File: src/rtl/code_conv_pkg.sv
// Shared definitions for the code-conversion arbiter: mode encodings and FSM states.
package code_conv_pkg;

    localparam logic [1:0] MODE_B2G     = 2'd0;
    localparam logic [1:0] MODE_G2B     = 2'd1;
    localparam logic [1:0] MODE_BCD2XS3 = 2'd2;
    localparam logic [1:0] MODE_XS32BCD = 2'd3;

    typedef enum logic [1:0] {
        ST_IDLE = 2'd0,
        ST_CONV = 2'd1,
        ST_HOLD = 2'd2
    } state_e;

endpackage

File: src/rtl/code_conv_core.sv
// Combinational 4-bit code converter: binary/Gray in both directions and BCD/excess-3 in both directions.
module code_conv_core
    import code_conv_pkg::*;
(
    input  logic [1:0] mode,
    input  logic [3:0] din,
    output logic [3:0] dout,
    output logic       err
);

    always_comb begin
        dout = 4'h0;
        err  = 1'b0;
        case (mode)
            MODE_B2G: dout = din ^ (din >> 1);
            MODE_G2B: begin
                dout[3] = din[3];
                dout[2] = ^din[3:2];
                dout[1] = ^din[3:1];
                dout[0] = ^din[3:0];
            end
            MODE_BCD2XS3: begin
                if (din > 4'd9) err = 1'b1;
                else            dout = din + 4'd3;
            end
            MODE_XS32BCD: begin
                if ((din < 4'd3) || (din > 4'd12)) err = 1'b1;
                else                               dout = din - 4'd3;
            end
            default: dout = 4'h0;
        endcase
    end

endmodule

File: src/rtl/code_conv_arbiter.sv
// Round-robin arbiter sharing one code_conv_core among NUM_REQ requesters,
// with a three-phase accept / convert / hold-response FSM.
module code_conv_arbiter
    import code_conv_pkg::*;
#(
    parameter  int unsigned NUM_REQ = 4,
    localparam int unsigned ID_W    = (NUM_REQ > 1) ? $clog2(NUM_REQ) : 1
) (
    input  logic                   clk,
    input  logic                   rst,
    input  logic [NUM_REQ-1:0]     req_valid,
    output logic [NUM_REQ-1:0]     req_ready,
    input  logic [2*NUM_REQ-1:0]   req_mode,
    input  logic [4*NUM_REQ-1:0]   req_data,
    output logic                   resp_valid,
    input  logic                   resp_ready,
    output logic [3:0]             resp_data,
    output logic                   resp_err,
    output logic [ID_W-1:0]        resp_id,
    output logic                   busy
);

    state_e          state_q, state_d;
    logic [ID_W-1:0] last_q, last_d;
    logic [1:0]      op_mode_q, op_mode_d;
    logic [3:0]      op_data_q, op_data_d;
    logic [ID_W-1:0] op_id_q, op_id_d;
    logic            resp_valid_q, resp_valid_d;
    logic [3:0]      resp_data_q, resp_data_d;
    logic            resp_err_q, resp_err_d;
    logic [ID_W-1:0] resp_id_q, resp_id_d;
    logic            busy_q, busy_d;

    logic [NUM_REQ-1:0] req_ready_c;
    logic               grant_found;
    logic [ID_W-1:0]    grant_idx;
    logic [3:0]         core_dout;
    logic               core_err;

    code_conv_core u_core (
        .mode (op_mode_q),
        .din  (op_data_q),
        .dout (core_dout),
        .err  (core_err)
    );

    // Search upward from the requester after the last one served, wrapping around.
    always_comb begin
        grant_found = 1'b0;
        grant_idx   = '0;
        for (int unsigned k = 1; k <= NUM_REQ; k++) begin
            if (!grant_found && req_valid[ID_W'((32'(last_q) + k) % NUM_REQ)]) begin
                grant_found = 1'b1;
                grant_idx   = ID_W'((32'(last_q) + k) % NUM_REQ);
            end
        end
    end

    always_comb begin
        state_d      = state_q;
        last_d       = last_q;
        op_mode_d    = op_mode_q;
        op_data_d    = op_data_q;
        op_id_d      = op_id_q;
        resp_valid_d = resp_valid_q;
        resp_data_d  = resp_data_q;
        resp_err_d   = resp_err_q;
        resp_id_d    = resp_id_q;
        req_ready_c  = '0;

        case (state_q)
            ST_IDLE: begin
                if (grant_found && !rst) begin
                    req_ready_c = NUM_REQ'(1) << grant_idx;
                    op_mode_d   = req_mode[2*grant_idx +: 2];
                    op_data_d   = req_data[4*grant_idx +: 4];
                    op_id_d     = grant_idx;
                    last_d      = grant_idx;
                    state_d     = ST_CONV;
                end
            end
            ST_CONV: begin
                resp_data_d  = core_dout;
                resp_err_d   = core_err;
                resp_id_d    = op_id_q;
                resp_valid_d = 1'b1;
                state_d      = ST_HOLD;
            end
            ST_HOLD: begin
                if (resp_ready) begin
                    resp_valid_d = 1'b0;
                    state_d      = ST_IDLE;
                end
            end
            default: state_d = ST_IDLE;
        endcase

        busy_d = (state_d != ST_IDLE);
    end

    always_ff @(posedge clk) begin
        if (rst) begin
            state_q      <= ST_IDLE;
            last_q       <= ID_W'(NUM_REQ - 1);
            op_mode_q    <= 2'd0;
            op_data_q    <= 4'h0;
            op_id_q      <= '0;
            resp_valid_q <= 1'b0;
            resp_data_q  <= 4'h0;
            resp_err_q   <= 1'b0;
            resp_id_q    <= '0;
            busy_q       <= 1'b0;
        end else begin
            state_q      <= state_d;
            last_q       <= last_d;
            op_mode_q    <= op_mode_d;
            op_data_q    <= op_data_d;
            op_id_q      <= op_id_d;
            resp_valid_q <= resp_valid_d;
            resp_data_q  <= resp_data_d;
            resp_err_q   <= resp_err_d;
            resp_id_q    <= resp_id_d;
            busy_q       <= busy_d;
        end
    end

    assign req_ready  = req_ready_c;
    assign resp_valid = resp_valid_q;
    assign resp_data  = resp_data_q;
    assign resp_err   = resp_err_q;
    assign resp_id    = resp_id_q;
    assign busy       = busy_q;

endmodule

File: config.mk
export PLATFORM = ihp-sg13g2
export DESIGN_NAME = code_conv_arbiter
export DESIGN_NICKNAME = d
export VERILOG_FILES = /design/src/rtl/code_conv_pkg.sv /design/src/rtl/code_conv_core.sv /design/src/rtl/code_conv_arbiter.sv
export SDC_FILE = /design/constraint.sdc
export NUM_CORES = 1
export LEC_CHECK = 0
export BUFFER_PORTS_ARGS = -buffer_cell sg13g2_buf_2
export CAP_MARGIN = 30
export CORE_MARGIN = 20
export CORE_UTILIZATION = 53
export CTS_CLUSTER_DIAMETER = 150
export DETAILED_ROUTE_END_ITERATION = 10
export PLACE_DENSITY = 0.78
export SYNTH_ARGS = -nofsm -noshare
export SYNTH_HDL_FRONTEND = slang
export SYNTH_HIERARCHICAL = 1
export SYNTH_SLANG_ARGS = --single-unit
File: constraint.sdc
create_clock -name clk -period 2 [get_ports clk]
set_input_delay 0 -clock clk [delete_from_list [all_inputs] [get_ports clk]]
set_output_delay 0 -clock clk [all_outputs]
set_load 0.005 [all_outputs]
# --- Word level (Yosys, flattened, before mapping) ---
# Index checks and enable logic that the tools add are counted.
word_totals:
  reg_bits: 21
op_classes:
  addsub: 6
  magnitude_cmp: 7
  bitwise_logic: 1
  reduce_logical: 18
  shift: 3
  eq_ne: 6
  n_mux: 29
ops:
  columns: ["op", "count"]
  rows:
  - ["two-way mux 4 bit", 4]
  - ["one-hot mux 4 bit (4 select lines)", 1]
  - ["indexed part select 16 x 5 -> 4 bit", 1]
  - ["< comparator 2 x 3 -> 1 bit, second input constant", 4]
  - ["two-way mux 2 bit", 6]
  - ["two-way mux 1 bit", 11]
  - ["binary-select mux 1 bit (select 2 bit)", 4]
  - ["> comparator 4 bit, second input constant", 2]
  - ["indexed part select 8 x 4 -> 2 bit", 1]
  - ["== test 2 bit, second input constant", 3]
  - ["one-hot mux 2 bit (3 select lines)", 1]
  - ["adder 2 x 1 -> 2 bit, second input constant", 2]
  - ["adder 2 bit, second input constant", 2]
  - ["adder 4 x 2 -> 4 bit, second input constant", 1]
  - ["== test 2 x 1 -> 1 bit, second input constant", 2]
  - ["logical AND 1 bit", 4]
  - ["logical NOT 1 bit", 4]
  - ["logical NOT 2 bit", 2]
  - ["< comparator 4 x 2 -> 1 bit, second input constant", 1]
  - ["one-hot mux 1 bit (2 select lines)", 2]
  - ["AND reduction 2 bit", 2]
  - ["nonzero test 2 bit", 2]
  - ["XOR reduction 4 bit", 1]
  - ["left shift 1 x 2 -> 4 bit, first input constant", 1]
  - ["other kinds (6)", 6]

# --- Longest topological paths before layout ---
# Gate-level depths: netlist of the first run.
depth:
  depth_word: 17
  depth_mapped: 8
  mapped_depth_nobuf: 7

# --- By module ---
# The synthesis of the first run kept the hierarchy.
modules_own_cells:
  columns: ["mod", "area_each_um2", "cells_each", "n_inst"]
  rows:
  - ["code_conv_arbiter", 2179.1, 138, 1]
  - ["code_conv_core", 674.8, 62, 1]

# --- Worst setup path before layout of the first run ---
# No wires, ideal clock.
synth_timing:
  path_kind: "reg2reg"
  start: "register last_q[1]"
  end: "register op_data_q[2]"
  arrival_ps: 1020
  setup_slack_ps: 841
  path_buffers: 2
  setup_ps: 139
  period_less_slack_ps: 1159
  path_stages_with_launch: 8
  cell_sequence: "dfrbpq_1 nand2b_1 a21o_1 a221oi_1 buf_8 buf_16 mux2_1 a221oi_1"
synth_via:
  elab_chain_len: 15
synth_rtl:
  columns: ["element", "line_no", "source"]
  rows:
  - ["start: declaration", "code_conv_arbiter.sv:24", "logic [ID_W-1:0] last_q, last_d;"]
  - ["start signal: assignment", "code_conv_arbiter.sv:104", "last_q <= ID_W'(NUM_REQ - 1);"]
  - ["start signal: assignment", "code_conv_arbiter.sv:115", "last_q <= last_d;"]
  - ["branches (longest 15 deep; another with adder 2 x 1 -> 2 bit)", null, null]
  - ["end signal: assignment", "code_conv_arbiter.sv:117", "op_data_q <= op_data_d;"]
  - ["end: declaration", "code_conv_arbiter.sv:26", "logic [3:0] op_data_q, op_data_d;"]
# Several ways; the timed one is not identified. The select of a mux whose other input is x is not followed.
# A chain may end at the register's enable or synchronous reset.

# --- Worst setup path in the final report of the first run ---
# Ends and elaborated chain as after synthesis.

==> flow_summary.ini, run 1 <==
[logic_synthesis]
synth_cells = 200
yosysWarnings = 4
ys.flop_type = dfrbpq_1
synth_comb_area_leader = compound AO/OA/AOI/OAI gates
synth.mux.area_fraction_pct = 8.84
syn_avg_cell_area_um2 = 14.3
yosys_register_bits = 21
synth_xor_area_share_pct = 0.509
yosysSeqAreaShare_pct = 36.0
synth_compound_area_share_pct = 21.4
netlist_area_um2 = 2850
synth.distinct_cells = 29
yosys.area_share.simple_pct = 19.1

[critical_path]
r2r_start = last_q[1]
rrSetupSlack_ns = 0.44
rr_endpoint = op_data_q[2]
required_ns = 2.05
path_class = register to register
worstSetupStartpointType = register
critPathCaptureType = register
crit_fanout = 8
arrival_ns = 1.61
rr_worst_depth = 6

[route]
dr.pass1.iters = 6
drt-metal2-wl_mm = 2.77
route.detailed.drc = 0
antenna_left = 0
drtIter0Drc = 56
wl_metal4_um = 58
vias = 1474
vias_per_cell = 5.36
dr_wl_metal3_mm = 2.49
wl_per_cell_um = 19.3
drt-total-wl_mm = 5.32

[floorplanning]
chipHeight_um = 113
dieWidth_um = 113
std_cell_rows = 18
start_util_pct = 57.5
core-area_um2 = 4960
num_io_pins = 44
nWellTaps = 0
die_area_um2 = 12900

[sta]
hold_viol = 0
relSlewSlack_pct = 81.8
slew_violations = 0
fin_setup_tns_ns = 0
holdWs_ns = 0.0686
drv_fanout = 0
rsz0062_at_grt = no
tightest_slew_ns = 0.457
fin_skew_ns = 0.00366
min_period_ns = 1.56
setup_slack_ns = 0.438
max_freq_mhz = 640
setup_viol = 0
finalCritPeriodShare_pct = 78.1

[hold_path]
worstHoldPathType = input port to register
min_path_cells = 4
min_from = req_data[8]
hold_end = op_data_q[0]

[grt]
grt_pass1_vias = 1512
antenna_found_initial = 0
grt_overflow_total = 0
grt_max_degree = 9
grt_usage_pct = 6.11
grt_pass1_wl_mm = 8.73

[clock_tree]
cts.sinks = 21
clkSlewWorstSetupHoldPaths_ns = 0.04
cts_buffers = 5
htreeDepth = 2
cts_resized = 0
cts_tree = built
clock-root-buffer = buf_4
clockBufferDepth = 2
clock_latency_ns = 0.19

[final_layout]
drive_gt1_share_pct = 22.9
fin_nets = 305
area_growth_pct = 18.6
antenna_cells = 0

[placed_design]
routabilityCongestion = 0.559
dpl.hpwl_mm = 4.29
io_buffer_count = 43
pre_cts_ws_ns = 0.468

[pwr]
p_leak_nw = 115
vdd_drop_max_v = 0.00360
power_mw = 1.08
p_per_area_nw_per_um2 = 319

[flow_run]
maxCapViolations = 0

[status]
status = complete, no violations
==> final cells by class <==
cell class                 count  area (um2)
fill                         263        1580
multi-input combinational    135        1420
sequential                    21        1030
clock buffer                   5        72.6
timing repair buffer          57         512
inverter                      33         181
clock inverter                 3        16.3
tie                           21         152
==> where the power goes <==
group	total, mW	switching, mW	internal, mW
logic	0.254	0.131	0.123
clock network	0.190	0.0934	0.0965
registers	0.635	0.0219	0.613
total	1.08	0.246	0.833
==> synthesized netlist by cell type, types with 2 or more instances <==
master | count | area share (%)
a21o_1 | 5 | 2.2
a21oi_1 | 22 | 7.0
a221oi_1 | 11 | 5.6
a22oi_1 | 3 | 1.1
and2_1 | 5 | 1.6
buf_1 | 2 | 0.51
buf_16 | 3 | 4.8
buf_2 | 3 | 0.95
dfrbpq_1 | 21 | 36
inv_1 | 32 | 6.1
mux2_1 | 4 | 2.5
mux2_2 | 9 | 6.3
nand2_1 | 25 | 6.4
nand2b_1 | 5 | 1.6
nor2_1 | 9 | 2.3
nor2b_1 | 3 | 0.95
nor2b_2 | 3 | 1.3
nor3_1 | 4 | 1.3
nor4_1 | 3 | 1.1
o21ai_1 | 17 | 5.4
or2_1 | 3 | 0.95
==> state kept, by name, indices dropped and copies added, names as in the netlist <==
name	cells
op_data_q	4
resp_data	4
last_q	2
op_id_q	2
op_mode_q	2
resp_id	2
state_q	2
busy	1
resp_err	1
resp_valid	1
==> per-layer routing <==
layer,global-route usage (%),share of wire (%),vias up
Metal3,10.4,47,15
Metal2,14.5,52,641
Metal4,0,1.1,0
Metal5,0,0,-
Metal1,-,-,818
==> cells in the final DEF, fill, tap and decap left out <==
master	count
a21o_1	5
a21oi_1	22
a221oi_1	11
a22oi_1	3
and2_1	5
buf_1	11
buf_2	44
buf_4	5
dfrbpq_1	21
dlygate4sd3_1	2
inv_1	35
inv_2	1
mux2_1	4
mux2_2	9
nand2_1	25
nand2b_1	5
nand3_1	1
nor2_1	9
nor2b_1	3
nor2b_2	3
nor3_1	4
nor4_1	3
nor4_2	1
o21ai_1	17
or2_1	3
or4_1	1
tiehi	21
xor2_1	1
==> through the flow <==
stage	instances	util, %	cell area [um2]
6_report	275	68.2	3380
5_1_grt	275	68.2	3380
4_1_cts	275	68.2	3380
3_5_place_dp	265	65.7	3260
3_3_place_gp	265	65.7	3260
2_1_floorplan	220	-	3000
==> worst max-delay path, cell delays in order (launching register included) <==
cell and delay (ns):
dfrbpq_1 0.22, nand2b_1 0.10, a21o_1 0.12, a221oi_1 0.38, buf_2 0.26, mux2_2 0.20
a221oi_1 0.14
==> logic make-up (layout without fill, tap and decap cells) <==
family | count (synthesis) | after routing
AND/OR/NAND/NOR | 63 | 63
AO/OA/AOI/OAI | 58 | 58
buffers and inverters | 43 | 98
flip-flops | 21 | 21
multiplexers | 13 | 13
other | 1 | 21
XOR/XNOR | 1 | 1
==> how the worst max path moves through the flow <==
| stage | from | to | cells past startpoint |
|---|---|---|---|
| 2_1_floorplan | last_q[1] | op_data_q[2] | 7 |
| 3_3_place_gp | last_q[1] | op_data_q[2] | 6 |
| 3_5_place_dp | last_q[1] | op_mode_q[1] | 6 |
| 4_1_cts | last_q[1] | op_data_q[2] | 6 |
| 5_1_grt | last_q[1] | op_data_q[2] | 6 |
| 6_report | last_q[1] | op_data_q[2] | 6 |
==> timing repair <==
item | 4_1_cts | 5_1_grt
setup buffers | 0 | 0
hold buffers | 2 | 0
endpoints found under the hold margin | 3 | 0
No activity file was read; power rests on OpenSTA's default activity.
==> inputs of run 2 (changes only) <==
--- a/config.mk
+++ b/config.mk
@@ -8,10 +8,10 @@
 export BUFFER_PORTS_ARGS = -buffer_cell sg13g2_buf_2
 export CAP_MARGIN = 30
 export CORE_MARGIN = 20
-export CORE_UTILIZATION = 53
+export CORE_UTILIZATION = 49
 export CTS_CLUSTER_DIAMETER = 150
 export DETAILED_ROUTE_END_ITERATION = 10
-export PLACE_DENSITY = 0.78
+export PLACE_DENSITY = 0.76
 export SYNTH_ARGS = -nofsm -noshare
 export SYNTH_HDL_FRONTEND = slang
 export SYNTH_HIERARCHICAL = 1
==> constraint.sdc (replaced) <==
create_clock -name clk -period 1.35 [get_ports clk]
set_input_delay 0 -clock clk [delete_from_list [all_inputs] [get_ports clk]]
set_output_delay 0 -clock clk [all_outputs]
set_load 0.005 [all_outputs]
==> flow_summary.ini, run 2 (synthesis results as in run 1) <==
[route]
wl_metal4_um = 76
antenna_left = 0
drtIter0Drc = 73
route.detailed.drc = 0
vias_per_cell = 5.48
dr.pass1.iters = 4
dr_wl_metal3_mm = 2.43
wl_per_cell_um = 19.3
drt-metal2-wl_mm = 2.90
drt-total-wl_mm = 5.41
vias = 1534

[grt]
grt_pass1_vias = 1560
grt_overflow_total = 0
grt_pass1_wl_mm = 9.09
grt_usage_pct = 5.81
grt_max_degree = 9
antenna_found_initial = 0

[placed_design]
io_buffer_count = 43
pre_cts_ws_ns = 0.0257
dp_cells = 268
routabilityCongestion = 0.535
dpl.hpwl_mm = 4.37

[clock_tree]
cts.sinks = 21
cts_tree = built
htreeDepth = 2
clock_latency_ns = 0.19
clock-root-buffer = buf_4
cts_buffers = 5
clockBufferDepth = 2
clkSlewWorstSetupHoldPaths_ns = 0.05

[critical_path]
crit_fanout = 6
path_class = register to register
required_ns = 1.40
worstSetupStartpointType = register
path_cells = nand2b_1, a21o_1, a221oi_1, buf_2, buf_1, mux2_2, a221oi_1
critPathCaptureType = register
arrival_ns = 1.35
max_stage_delay_ns = 0.21
cp_common_cell = a221oi_1
slowest_stage = dfrbpq_2

[floorplanning]
num_io_pins = 44
chipHeight_um = 116
std_cell_rows = 19
die_area_um2 = 13500
start_util_pct = 52.4
dieWidth_um = 116
core-area_um2 = 5450
nWellTaps = 0

[sta]
drv_fanout = 0
fin_skew_ns = 0.00444
holdWs_ns = 0.0325
max_freq_mhz = 766
fin_setup_tns_ns = 0
hold_viol = 0
finalCritPeriodShare_pct = 96.8
setup_viol = 0
setup_slack_ns = 0.0437
relSlewSlack_pct = 88.3
rsz0062_at_grt = yes
min_period_ns = 1.31
slew_violations = 0
tightest_slew_ns = 0.293

[final_layout]
nFillCells = 313
finalNonFillerCells = 280
final_cell_mix = buf_2 (44), inv_1 (34), nand2_1 (25)
antenna_cells = 0
layout_commonest_cell = buf_2
drive_gt1_share_pct = 23.6
final_util_pct = 63.2
area_growth_pct = 20.5
fin_nets = 310

[status]
status = complete, no violations

[pwr]
p_per_area_nw_per_um2 = 471
vdd_drop_max_v = 0.00337
p_leak_nw = 139

[hold_path]
worstHoldPathType = input port to register

[flow_run]
maxCapViolations = 0
==> run 2: final timing paths <==
kind              startpoint           end  slack (ns)  cells past startpoint
hold / removal           rst     last_q[0]        0.03                      2
setup reg to reg   last_q[1]  op_mode_q[1]        0.04                      7
hold reg to reg   op_id_q[1]    resp_id[1]        0.30                      2
setup / recovery   last_q[1]  op_mode_q[1]        0.04                      7
==> run 2: stage by stage <==
stage                     total power [mW]  cell area [um2]
after global routing                  1.71             3440
after global placement                1.32             3300
after floorplan                       1.26             3000
after detailed placement              1.33             3300
after CTS                             1.62             3420
final                                 1.62             3440
==> run 2: what timing repair did <==
item	4_1_cts	5_1_grt
endpoints found under the hold margin	3	0
gates resized for setup	0	2
endpoints found under the setup margin	0	5
setup buffers	0	2
hold buffers	2	0
==> run 2: cell type report <==
type	instances	area (um2)	share of cell area (%)
Clock inverter	3	16.3	0.475
Sequential cell	21	1030	30.0
Timing Repair Buffer	62	564	16.4
Inverter	33	183	5.33
Clock buffer	5	72.6	2.11
Tie cell	21	152	4.43
Multi-Input combinational cell	135	1420	41.3
==> run 2: power by group <==
| part | internal (mW) | switching, mW |
|---|---|---|
| Combinational | 0.193 | 0.198 |
| Sequential | 0.909 | 0.0342 |
| Clock | 0.143 | 0.141 |
| Total | 1.25 | 0.373 |
==> run 2: critical path: cells and delay by family (launching register included) <==
kind	cells	cell delay, ns
AND/OR/NAND/NOR	1	0.09
AO/OA/AOI/OAI	3	0.42
flip-flops	1	0.21
buffers and inverters	2	0.27
multiplexers	1	0.19
==> run 2: metal layers <==
| metal | GRT usage [%] | up-vias | part of all wire [%] |
|---|---|---|---|
| Metal1 | - | 831 | - |
| Metal2 | 14.7 | 676 | 54 |
| Metal5 | 0 | - | 0 |
| Metal4 | 0 | 0 | 1.4 |
| Metal3 | 9.19 | 27 | 45 |
==> inputs of run 3 (changes only) <==
--- a/config.mk
+++ b/config.mk
@@ -5,13 +5,14 @@
 export SDC_FILE = /design/constraint.sdc
 export NUM_CORES = 1
 export LEC_CHECK = 0
+export ABC_AREA = 1
 export BUFFER_PORTS_ARGS = -buffer_cell sg13g2_buf_2
 export CAP_MARGIN = 30
 export CORE_MARGIN = 20
-export CORE_UTILIZATION = 49
+export CORE_UTILIZATION = 50
 export CTS_CLUSTER_DIAMETER = 150
 export DETAILED_ROUTE_END_ITERATION = 10
-export PLACE_DENSITY = 0.76
+export PLACE_DENSITY = 0.77
 export SYNTH_ARGS = -nofsm -noshare
 export SYNTH_HDL_FRONTEND = slang
 export SYNTH_HIERARCHICAL = 1
==> flow_summary.ini, run 3 <==
[critical_path]
path_depth = 14
critPathCaptureType = register
crit_fanout = 5
worstSetupStartpointType = register
arrival_ns = 1.43
path_buf_inv = 3
path_class = register to register
crit_family = simple AND/OR/NAND/NOR gates
path_cells = buf_8, nand2_2, nand2_2, buf_2, nand2_2, nand3_1, nor2_2, inv_2, nand2_2, nand2_2, nor2b_1, nor2_1, nor2b_2, nor2b_1
rr_worst_depth = 14
max_stage_delay_ns = 0.23
slowest_stage = dfrbpq_2
required_ns = 1.42
cp_common_cell = nand2_2

[sta]
slew_violations = 0
max_freq_mhz = 736
fin_setup_tns_ns = -0.0148
tightest_slew_ns = 0.231
fin_skew_ns = 0.00359
finalCritPeriodShare_pct = 101
hold_viol = 0
rsz0062_at_grt = yes
min_period_ns = 1.36
setup_slack_ns = -0.00929
setup_viol = 3
drv_fanout = 0
relSlewSlack_pct = 90.8

[floorplanning]
die_area_um2 = 13500
dieWidth_um = 116
core-area_um2 = 5450
std_cell_rows = 19
start_util_pct = 53.4
nWellTaps = 0
chipHeight_um = 116
num_io_pins = 44

[flow_run]
maxCapViolations = 0

[route]
drt-total-wl_mm = 6.13
dr.pass1.iters = 4
vias = 1670
route.detailed.drc = 0
drtIter0Drc = 65
vias_per_cell = 5.06
drt-metal2-wl_mm = 3.21
antenna_left = 0
wl_metal4_um = 156
dr_wl_metal3_mm = 2.76
wl_per_cell_um = 18.6

[pwr]
p_switching_uw = 728
p_leak_nw = 124
vdd_drop_max_v = 0.00735
p_per_area_nw_per_um2 = 597
p_clk_share_pct = 12.6
p_comb_share_pct = 42.4
p_seq_share_pct = 45.0
p_sw_share_pct = 32.0
internal-power_mw = 1.55

[logic_synthesis]
synth_top_area_share_pct = 35.3
yosys_register_bits = 21
synth_area_leaders = dfrbpq_1 (35%), nand3_1 (9.0%), nand2_1 (9.0%)
yosysMostFrequentCell = nand2_1
synth_cells = 236
yosysSeqAreaShare_pct = 35.3
synth_top_area_cell = dfrbpq_1
yosysWarnings = 4
ys.flop_type = dfrbpq_1
netlist_area_um2 = 2910
syn_avg_cell_area_um2 = 12.3
synth.distinct_cells = 26
synth_common_cells = nand2_1 (36), inv_1 (29), nand3_1 (29)

[placed_design]
dpl.hpwl_mm = 4.81
routabilityCongestion = 0.570
io_buffer_count = 43
placed_area_um2 = 3490

[status]
violations = setup timing
status = complete, but fails checks

[final_layout]
drive_gt1_share_pct = 33.0
nFillCells = 284
area_growth_pct = 31.1
final_cell_mix = buf_2 (49), inv_1 (30), nand2_2 (29), nand3_1 (29), nand2_1 (22)
layout_commonest_cell = buf_2
fin_nets = 360
final_util_pct = 70.1
antenna_cells = 0
fin_area_um2 = 3820

[clock_tree]
clkSlewWorstSetupHoldPaths_ns = 0.05
clock-root-buffer = buf_4
cts_buffers = 5
cts_tree = built
htreeDepth = 2
clockBufferDepth = 2
clock_latency_ns = 0.19
cts.sinks = 21

[grt]
grt_pass1_vias = 1629
grt_pass1_wl_mm = 9.58
grt_usage_pct = 6.17
antenna_found_initial = 0
grt_max_degree = 9
grt_overflow_total = 0

[hold_path]
min_path_cells = 4
worstHoldPathType = input port to register
-- run 3: cell types whose count changed after synthesis, moves of 6 or more --
cell and delta:
a221oi_1 -10, mux2_2 -9, nand2_1 +11, nand2_2 +15, nand3_1 +28, nor2_1 +11, nor2_2 +6, nor2b_1 +14
o21ai_1 -6
-- run 3: cell families (layout without fill, tap and decap cells) --
group | Yosys count | after routing | synth area share (%)
flip-flops | 21 | 21 | 35.3
other | 1 | 21 | 0.249
buffers and inverters | 41 | 115 | 10.4
AND/OR/NAND/NOR | 129 | 129 | 38.3
XOR/XNOR | 7 | 7 | 3.49
AO/OA/AOI/OAI | 37 | 37 | 12.2
-- run 3: power by group through the flow --
stage	sequential [mW]	combinational, mW	clock, mW
CTS	1.02	0.832	0.299
detailed placement	1.03	0.814	0
global placement	1.03	0.802	0
floorplan	1.02	0.617	0
global route	1.03	1.07	0.329
finish	1.03	0.966	0.287
-- run 3: worst paths after layout --
kind | startpoint | endpoint | slack, ns
worst max-delay path | last_q[0] | op_mode_q[0] | -0.009
worst max register to register | last_q[0] | op_mode_q[0] | -0.009
worst min-delay path | resp_ready | state_q[1] | 0.05
worst min register to register | op_id_q[1] | resp_id[1] | 0.31
-- run 3: metal layers --
layer,up-vias,part of all wire (%),GRT usage (%)
Metal1,930,-,-
Metal2,705,52,15.4
Metal5,-,0,0
Metal4,0,2.5,0
Metal3,35,45,9.97
-- run 3: worst register-to-register path, stage by stage, from the launching register on --
cell	delay, ns
dfrbpq_2	0.23
buf_8	0.09
nand2_2	0.03
nand2_2	0.06
buf_2	0.09
nand2_2	0.05
nand3_1	0.11
nor2_2	0.10
inv_2	0.04
nand2_2	0.07
nand2_2	0.10
nor2b_1	0.08
nor2_1	0.06
nor2b_2	0.08
nor2b_1	0.04
-- run 3: timing repair --
action                     4_1_cts  5_1_grt
setup endpoints to repair        6       14
hold endpoints to repair         4        0
setup buffers                    4        9
hold buffers                     1        0
pin swaps                        2       18
gates resized for setup          2       31
-- run 3: final cells by class --
type | count | area [um2] | area share, %
clock inverter | 3 | 16.3 | 0.428
multi-input combinational | 173 | 1640 | 42.9
clock buffer | 5 | 72.6 | 1.90
timing repair buffer | 73 | 700 | 18.4
tie | 21 | 152 | 3.99
inverter | 34 | 205 | 5.37
sequential | 21 | 1030 | 27.0
-- run 3: through the flow --
step | total power, mW | std cells | hold slack [ns] | setup slack, ns
floorplan | 1.64 | 256 | 0.0625 | 0.169
global placement | 1.83 | 309 | 0.163 | 0.0129
detailed placement | 1.84 | 309 | 0.165 | 0.00279
CTS | 2.15 | 321 | 0.0440 | -0.00282
global route | 2.43 | 330 | 0.0587 | -0.165
finish | 2.28 | 330 | 0.0455 | -0.00929
